File: src/rtl/rf_window_pkg.sv
// Shared constants and the logical-to-physical mapping for the windowed register file.
package rf_window_pkg;

   // Logical register group bases within a window
   localparam int unsigned GLOBAL_BASE = 0;
   localparam int unsigned OUT_BASE    = 8;
   localparam int unsigned LOCAL_BASE  = 16;
   localparam int unsigned IN_BASE     = 24;

   // Physical distance between adjacent windows: outs plus locals (ins overlap the next window's outs)
   localparam int unsigned WIN_STRIDE = (LOCAL_BASE - OUT_BASE) + (IN_BASE - LOCAL_BASE);

   // Globals map straight through; windowed registers wrap modulo the windowed storage size.
   // 16*cwp + (logical-8) never reaches twice the windowed size, so one conditional subtract suffices.
   function automatic int unsigned phys_index(input int unsigned logical,
                                              input int unsigned cwp,
                                              input int unsigned nwindows);
      int unsigned rel;
      int unsigned result;
      if (logical < OUT_BASE) begin
         result = GLOBAL_BASE + logical;
      end else begin
         rel = WIN_STRIDE * cwp + (logical - OUT_BASE);
         if (rel >= WIN_STRIDE * nwindows) begin
            rel = rel - WIN_STRIDE * nwindows;
         end
         result = OUT_BASE + rel;
      end
      return result;
   endfunction

endpackage

File: src/rtl/window_reg_map.sv
// Combinational translator from a logical register select to a physical storage index.
module window_reg_map #(
   parameter int NWINDOWS = 4
) (
   input  logic [4:0]                               logical_i,
   input  logic [$clog2(NWINDOWS)-1:0]              cwp_i,
   output logic [$clog2(8 + 16*NWINDOWS)-1:0]       phys_o
);
   import rf_window_pkg::*;

   localparam int PIDX_W = $clog2(8 + 16*NWINDOWS);

   assign phys_o = PIDX_W'(phys_index(32'(logical_i), 32'(cwp_i), NWINDOWS));

endmodule

File: src/rtl/windowed_register_file.sv
// Windowed integer register file: three combinational read ports, one write port,
// CWP/WIM window control with registered overflow/underflow trap pulses.
module windowed_register_file #(
   parameter int WIDTH    = 32,
   parameter int NWINDOWS = 4,
   parameter int BYPASS   = 1
) (
   input  logic                        clk,
   input  logic                        rst_n,
   input  logic [4:0]                  RA,
   input  logic [4:0]                  RB,
   input  logic [4:0]                  RD,
   output logic [WIDTH-1:0]            PA,
   output logic [WIDTH-1:0]            PB,
   output logic [WIDTH-1:0]            PD,
   input  logic [4:0]                  RW,
   input  logic [WIDTH-1:0]            PW,
   input  logic                        LE,
   input  logic                        save,
   input  logic                        restore,
   input  logic                        wim_we,
   input  logic [NWINDOWS-1:0]         wim_in,
   output logic [$clog2(NWINDOWS)-1:0] cwp,
   output logic [NWINDOWS-1:0]         wim,
   output logic                        ovf_trap,
   output logic                        unf_trap
);
   import rf_window_pkg::*;

   localparam int CW     = $clog2(NWINDOWS);
   localparam int NPHYS  = 8 + 16*NWINDOWS;
   localparam int PIDX_W = $clog2(NPHYS);

   logic [WIDTH-1:0]    regs_q [NPHYS];
   logic [CW-1:0]       cwp_q, cwp_d;
   logic [NWINDOWS-1:0] wim_q, wim_d;
   logic                ovf_q, ovf_d;
   logic                unf_q, unf_d;
   logic [CW-1:0]       save_tgt, rest_tgt;
   logic [PIDX_W-1:0]   pa_idx, pb_idx, pd_idx, pw_idx;
   logic                wr_fwd;
   logic                wr_en;

   window_reg_map #(.NWINDOWS(NWINDOWS)) u_map_a (.logical_i(RA), .cwp_i(cwp_q), .phys_o(pa_idx));
   window_reg_map #(.NWINDOWS(NWINDOWS)) u_map_b (.logical_i(RB), .cwp_i(cwp_q), .phys_o(pb_idx));
   window_reg_map #(.NWINDOWS(NWINDOWS)) u_map_d (.logical_i(RD), .cwp_i(cwp_q), .phys_o(pd_idx));
   window_reg_map #(.NWINDOWS(NWINDOWS)) u_map_w (.logical_i(RW), .cwp_i(cwp_q), .phys_o(pw_idx));

   // r0 is hard-wired to zero, so writes to it are dropped and never forwarded
   assign wr_en  = LE && (RW != 5'd0);
   assign wr_fwd = (BYPASS != 0) && wr_en;

   assign PA = (RA == 5'd0) ? '0 : (wr_fwd && (RW == RA)) ? PW : regs_q[pa_idx];
   assign PB = (RB == 5'd0) ? '0 : (wr_fwd && (RW == RB)) ? PW : regs_q[pb_idx];
   assign PD = (RD == 5'd0) ? '0 : (wr_fwd && (RW == RD)) ? PW : regs_q[pd_idx];

   assign save_tgt = (cwp_q == '0) ? CW'(NWINDOWS-1) : cwp_q - 1'b1;
   assign rest_tgt = (cwp_q == CW'(NWINDOWS-1)) ? '0 : cwp_q + 1'b1;

   // Window movement and trap decision; checks use the WIM value held before this edge
   always_comb begin
      cwp_d = cwp_q;
      ovf_d = 1'b0;
      unf_d = 1'b0;
      wim_d = wim_we ? wim_in : wim_q;
      if (save && !restore) begin
         if (wim_q[save_tgt]) ovf_d = 1'b1;
         else                 cwp_d = save_tgt;
      end else if (restore && !save) begin
         if (wim_q[rest_tgt]) unf_d = 1'b1;
         else                 cwp_d = rest_tgt;
      end
   end

   // Control state: CWP, WIM and the one-cycle trap pulses
   always_ff @(posedge clk or negedge rst_n) begin
      if (!rst_n) begin
         cwp_q <= '0;
         wim_q <= {1'b1, {(NWINDOWS-1){1'b0}}};
         ovf_q <= 1'b0;
         unf_q <= 1'b0;
      end else begin
         cwp_q <= cwp_d;
         wim_q <= wim_d;
         ovf_q <= ovf_d;
         unf_q <= unf_d;
      end
   end

   // Register storage; the write index is resolved under the CWP in effect before the edge
   always_ff @(posedge clk or negedge rst_n) begin
      if (!rst_n) begin
         for (int i = 0; i < NPHYS; i++) regs_q[i] <= '0;
      end else if (wr_en) begin
         regs_q[pw_idx] <= PW;
      end
   end

   assign cwp      = cwp_q;
   assign wim      = wim_q;
   assign ovf_trap = ovf_q;
   assign unf_trap = unf_q;

endmodule

File: config.mk
export PLATFORM = asap7
export DESIGN_NAME = windowed_register_file
export DESIGN_NICKNAME = d
export VERILOG_FILES = /design/src/rtl/rf_window_pkg.sv /design/src/rtl/window_reg_map.sv /design/src/rtl/windowed_register_file.sv
export SDC_FILE = /design/constraint.sdc
export NUM_CORES = 2
export LEC_CHECK = 0
export ABC_CLOCK_PERIOD_IN_PS = 480
export BUFFER_PORTS_ARGS = -buffer_cell BUFx4_ASAP7_75t_R
export CORE_MARGIN = 1
export CORE_UTILIZATION = 53
export CORNER = TC
export CTS_CLUSTER_DIAMETER = 5
export DETAILED_ROUTE_END_ITERATION = 12
export PLACE_DENSITY = 0.77
export SLEW_MARGIN = 20
export SYNTH_ARGS = -nofsm -noshare
export SYNTH_HDL_FRONTEND = slang
export SYNTH_SLANG_ARGS = --single-unit
File: constraint.sdc
# times in ps, capacitances in fF
create_clock -name clk -period 480 [get_ports clk]
set_input_delay 96 -clock clk [delete_from_list [all_inputs] [get_ports clk]]
set_output_delay 96 -clock clk [all_outputs]
set_load 0.5 [all_outputs]
# Word-level counts from Yosys, hierarchy flattened
# Cells that the tools add are included.
# W data, S select, Z words.
[classes]
add_sub_neg = 18
mul = 0
n_div = 0
order_cmp = 15
n_eq_ne = 6
shifts = 0
n_mux = 45
bitwise = 4
reduce_logical = 16
[ops]
columns = ["operator", "count"]
rows = [
  ["$bwmux W2304", 1],
  ["$bmux W32 S7", 3],
  ["$mux W32", 13],
  ["$demux W32 S7", 1],
  ["$add A6 B32 Y32", 4],
  ["$ge A32 B7 Y1 const B", 4],
  ["$mux W7", 12],
  ["$ge A8 B8 Y1 const B", 4],
  ["$not A7 Y8", 4],
  ["$add A4 B7 Y7 const A", 4],
  ["$sub A7 B7 Y7 const B", 4],
  ["$sub A5 B4 Y6 const B", 4],
  ["$lt A5 B4 Y1 const B", 4],
  ["$eq A5 B5 Y1", 3],
  ["$logic_not A5 Y1", 3],
  ["$mux W2", 6],
  ["$lt A8 B1 Y1 const B", 1],
  ["$logic_and A1 B1 Y1", 7],
  ["$mux W1", 7],
  ["$lt A2 B3 Y1 const B", 2],
  ["$reduce_bool A5 Y1", 1],
  ["$bmux W1 S2", 2],
  ["$ne A2 B2 Y1 const B", 2],
  ["$reduce_and A3 Y1", 1],
  ["other kinds (6)", 7],
]
[totals]
ff_bits = 2312
latch_bits = 0
ramBits = 0
rom_bits = 0
word_cells = 180
memories = 0

# Depth between registers and ports, before layout
[logic_depth]
depth_word = 13
mapped_depth = 11
ltp_nobuf = 7

# Cells and area by module
# From an unflattened synthesis, not the netlist that was laid out.
[unflattened]
cells_unflattened = 20387
hier_area_um2 = 2503.357
[by_module_without_submodules]
columns = ["module", "n_inst", "cells_per_inst", "area_per_inst_um2", "seq_area_each_um2"]
rows = [
  ["windowed_register_file", 1, 20335, 2498.983, 876.433],
  ["window_reg_map", 4, 13, 1.094, 0.000],
]

# Least setup slack after synthesis
# No wires, ideal clock.
[synth_path]
path_kind = "in2out"
from = "input port RA[0]"
to = "output port PA[12]"
arrival_time_ps = 368.7
t_required_ps = 384.0
path_slack_ps = 15.3
path_stages = 9
n_path_buf = 4
path_cell_list = "BUFx3 -> BUFx3 -> BUFx2 -> BUFx2 -> OA211x2 -> OR4x1 -> OA211x2 -> AO32x1 -> OA22x2"
[synth_between]
elab_chain_cells = 13
elab_cells_between_ends = 18
classes_between = "add/sub: 4; order compare: 2; eq/ne: 1; mux: 8; bitwise: 1; reduce/logical: 2"
[synth_rtl]
columns = ["element", "line_no", "text"]
rows = [
  ["start, declared", "windowed_register_file.sv:10", "input logic [4:0] RA,"],
  ["$sub A5 B4 Y6", "rf_window_pkg.sv:23", "rel = WIN_STRIDE * cwp + (logical - OUT_BASE);"],
  ["$add A6 B32 Y32", "rf_window_pkg.sv:23", ""],
  ["$ge A32 B7 Y1 or $sub A7 B7 Y7 (tied branches)", "rf_window_pkg.sv:24, rf_window_pkg.sv:25", ""],
  ["$mux W7", "rf_window_pkg.sv:24", "if (rel >= WIN_STRIDE * nwindows) begin"],
  ["$mux W7", "rf_window_pkg.sv:20", "if (logical < OUT_BASE) begin"],
  ["$add A4 B7 Y7", "rf_window_pkg.sv:27", "result = OUT_BASE + rel;"],
  ["$mux W7", "rf_window_pkg.sv:20", ""],
  ["$not A7 Y8 (not written as such)", "windowed_register_file.sv:53", "assign PA = (RA == 5'd0) ? '0 : (wr_fwd && (RW == RA)) ? PW : regs_q[pa_idx];"],
  ["$bmux W32 S7", "windowed_register_file.sv:53", ""],
  ["$mux W32 (not written as such) (2 in a row)", "windowed_register_file.sv:53", ""],
  ["$mux W32", "windowed_register_file.sv:53", ""],
  ["$mux W32 (*)", "windowed_register_file.sv:53", ""],
  ["end, declared", "windowed_register_file.sv:13", "output logic [WIDTH-1:0] PA,"],
]
# Mark *: on every way between the ends. The rest lies on a longest branch, timed or not. The select of a mux whose other input is x is not followed.

# Final worst setup path
[layout_path]
from = "register cwp_q[0], in the netlist cwp[0]"
to = "output port PB[21]"
[layout_between]
elab_chain_cells = 12
elab_cells_between_ends = 13
classes_between = "add/sub: 3; order compare: 1; mux: 8; bitwise: 1"
[layout_rtl]
columns = ["element", "line_no", "text"]
rows = [
  ["start, declared", "windowed_register_file.sv:35", "logic [CW-1:0] cwp_q, cwp_d;"],
  ["start signal, assigned", "windowed_register_file.sv:83", "cwp_q <= cwp_d;"],
  ["$add A6 B32 Y32 (*)", "rf_window_pkg.sv:23", ""],
  ["$ge A32 B7 Y1 or $sub A7 B7 Y7 (tied branches)", "rf_window_pkg.sv:24, rf_window_pkg.sv:25", ""],
  ["$mux W7 (*)", "rf_window_pkg.sv:24", ""],
  ["$mux W7 (*)", "rf_window_pkg.sv:20", ""],
  ["$add A4 B7 Y7 (*)", "rf_window_pkg.sv:27", ""],
  ["$mux W7 (*)", "rf_window_pkg.sv:20", ""],
  ["$not A7 Y8 (not written as such) (*)", "windowed_register_file.sv:54", "assign PB = (RB == 5'd0) ? '0 : (wr_fwd && (RW == RB)) ? PW : regs_q[pb_idx];"],
  ["$bmux W32 S7 (*)", "windowed_register_file.sv:54", ""],
  ["$mux W32 (not written as such) (*) (2 in a row)", "windowed_register_file.sv:54", ""],
  ["$mux W32 (*) (2 in a row)", "windowed_register_file.sv:54", ""],
  ["end, declared", "windowed_register_file.sv:14", "output logic [WIDTH-1:0] PB,"],
]
# Marks and branches as above.

==> results.ini <==
[cts]
cts_buffer_depth=4
htree_num_levels=5
clock_latency_ps=138
cts_tree=done
clock_sinks=2280
clk_pin_slew_worst_paths_ps=12
cts_root_buf=BUFx16f
cts_buffers=383

[global_routing]
grt-ovfl-total=0
grt_usage_pct=23.2
grt_pass1_wl_um=133000
globalRoutem3Util_pct=42.7
grt_max_degree=112
busiest_layer=M2
grt_use_m2_pct=46.2
grtUsagem4_pct=16.7
grt_pass1_vias=185439

[finish]
layout-drive-gt1-share_pct=31.9
seq_area_um2=864
multi_input_area_um2=1400
fill_cells=22196
nets=22776
diodes=0
syn_to_final_growth_pct=18.9
final-instance-count-excl-fill=23802

[logic_synthesis]
synth_top_area_share_pct=35.2
syn_inst=19827
yosys.area.top_type=DFFASRHQNx1
async_reset_ff_share_pct=100
synth_commonest_cells=AO21x1, NOR2x1, DFFASRHQNx1
ys_seq_area_share_pct=35.2
yosys.cell_types.count=44
synthMostInstantiatedCell=AO21x1
ys.warnings.count=1
ys_ff_latch=2280
synthFlopType=DFFASRHQNx1
synth.area.top_cells=DFFASRHQNx1, AO21x1, NOR2x1
syn_area_per_cell_um2=0.124
syn_area_um2=2460

[power_and_ir_drop]
p_total_mw=40.5
p_per_area_nw_per_um2=13900
ir_drop_mv=5.99
p_leak_nw=2440

[sta]
maxSlewViolCount=0
setup_viol=96
final_hold_viol_count=0
fin_ws_ps=-180
finalCriticalPeriod_ps=660
skew_ps=14.6
maxSlewHeadroom_pct=15.0
fin_crit_sh_pct=138
finalSetupTns_ps=-15336
tightestPinTransition_ps=272
fmax_mhz=1510
grt_setup_unrepaired=yes

[placement]
hpwlAfterDp_um=70000
io_buffer_count=165
dp.cells=22926
gp_congestion=0.711

[detailed_routing]
first_pass_iters=6
vias_per_cell=9.56
vias=227518
ant_nets=0
drt_iter0_markers=8616
post_drt_wl_per_cell_um=4.17
drc=0
wirelength_um=99300

[floorplan]
die_w_um=70.1
fp.dieH_um=70.1
start_util_pct=53.3
boundaryPins=166
die-area_um2=4910
fp.coreArea_um2=4610
num_rows=251

[status]
status=finished with violations
violations=negative setup slack

[setup_path]
startpoint_type=register
worst_ep_required_time_ps=384
worstPathArrival_ps=564
critPathCaptureType=output port
crit_type=register to output port
crit_fanout=7

[worst_hold_path]
hp-class=input pin to register

[job]
max_cap_viol_count=0

[flip-flops by register name, indices dropped and copies added, names as in the netlist]
name	count
ovf_trap	1
cwp	2
unf_trap	1
wim	4
regs_q	2272
[layout by cell type, fill, tap and decap left out, types with 295 or more instances in the layout]
| cell | n |
|---|---|
| NOR2x1 | 2448 |
| AND2x2 | 1835 |
| AO21x1 | 4399 |
| OA21x2 | 330 |
| INVx1 | 823 |
| NAND2x1 | 1267 |
| OA211x2 | 1600 |
| OR3x1 | 587 |
| OR2x2 | 295 |
| BUFx6f | 872 |
| BUFx24 | 359 |
| AO22x1 | 445 |
| DFFASRHQNx1 | 2280 |
| TIEHIx1 | 2280 |
| BUFx3 | 1203 |
[worst max-delay path: stages (launching register included)]
cell         delay (ps)
DFFASRHQNx1          58
BUFx6f               24
BUFx12f              21
AND2x4               21
AO21x1               23
OAI21x1              18
BUFx6f               26
BUFx12f              24
BUFx12f              27
BUFx3                17
OR4x1                52
AND3x1               26
OA211x2              37
BUFx6f               21
[cell type report]
cell class              count  share of cell area, %
multi-input cells       14590                   48.0
flip-flops and latches   2280                   29.6
repair buffers           2341                   9.35
clock buffers             463                   6.08
tie cells                2280                   3.41
clock inverters           255                   1.51
inverters                 838                   1.28
well taps                 755                  0.754
[cell families (layout without fill, tap and decap cells)]
group | Yosys count | in the layout | synth area share (%)
AOI/OAI and AO/OA | 7602 | 7602 | 31.8
and+or+nand+nor | 6970 | 6970 | 25.0
buffers and inverters | 2956 | 3897 | 7.87
DFF | 2280 | 2280 | 35.2
xor gates and xnor gates | 18 | 18 | 0.117
other | 1 | 2280 | 0.00178
[worst paths after layout]
check / startpoint / depth (start not counted) / slack [ps] / to
min in group asynchronous: rst_n / 5 / 44 / regs_q[1744]
hold / removal: PW[26] / 3 / 28 / regs_q[90]
max in group asynchronous: rst_n / 7 / 217 / regs_q[137]
hold reg to reg: regs_q[141] / 2 / 77 / regs_q[141]
setup reg to reg: cwp[0] / 10 / 14 / regs_q[365]
setup / recovery: cwp[0] / 13 / -180 / PB[21]
[repair_timing]
item,in CTS,in global routing
gates resized for setup,344,76
hold buffers,74,0
cloned,2,1
setup buffers,66,18
endpoints found under the hold margin,486,0
pin swaps,156,124
setup endpoints to repair,97,96
[metal layers]
layer / routed length (um) / part of all wire, %
M4: 25500 / 26
M6: 508 / 0.51
M2: 22800 / 23
M5: 7360 / 7.4
M7: 42 / 0.042
M3: 43100 / 43
[power by group]
part           internal [mW]  total (mW)  switching, mW
clock network           8.66        12.4           3.73
logic                   8.79        15.4           6.61
registers               9.38        12.7           3.29
[stage by stage]
step / setup WS (ps) / util (%) / area, um^2 / hold slack (ps)
floorplan: 15.3 / - / 2560 / 69.3
global placement: -132 / 57.9 / 2670 / 75.8
detailed placement: -131 / 57.9 / 2670 / 75.4
CTS: -203 / 63.2 / 2920 / 0.146
global route: -189 / 63.4 / 2920 / 19.3
finish: -180 / 63.4 / 2920 / 28.1
No activity file was read; power rests on OpenSTA's default activity.
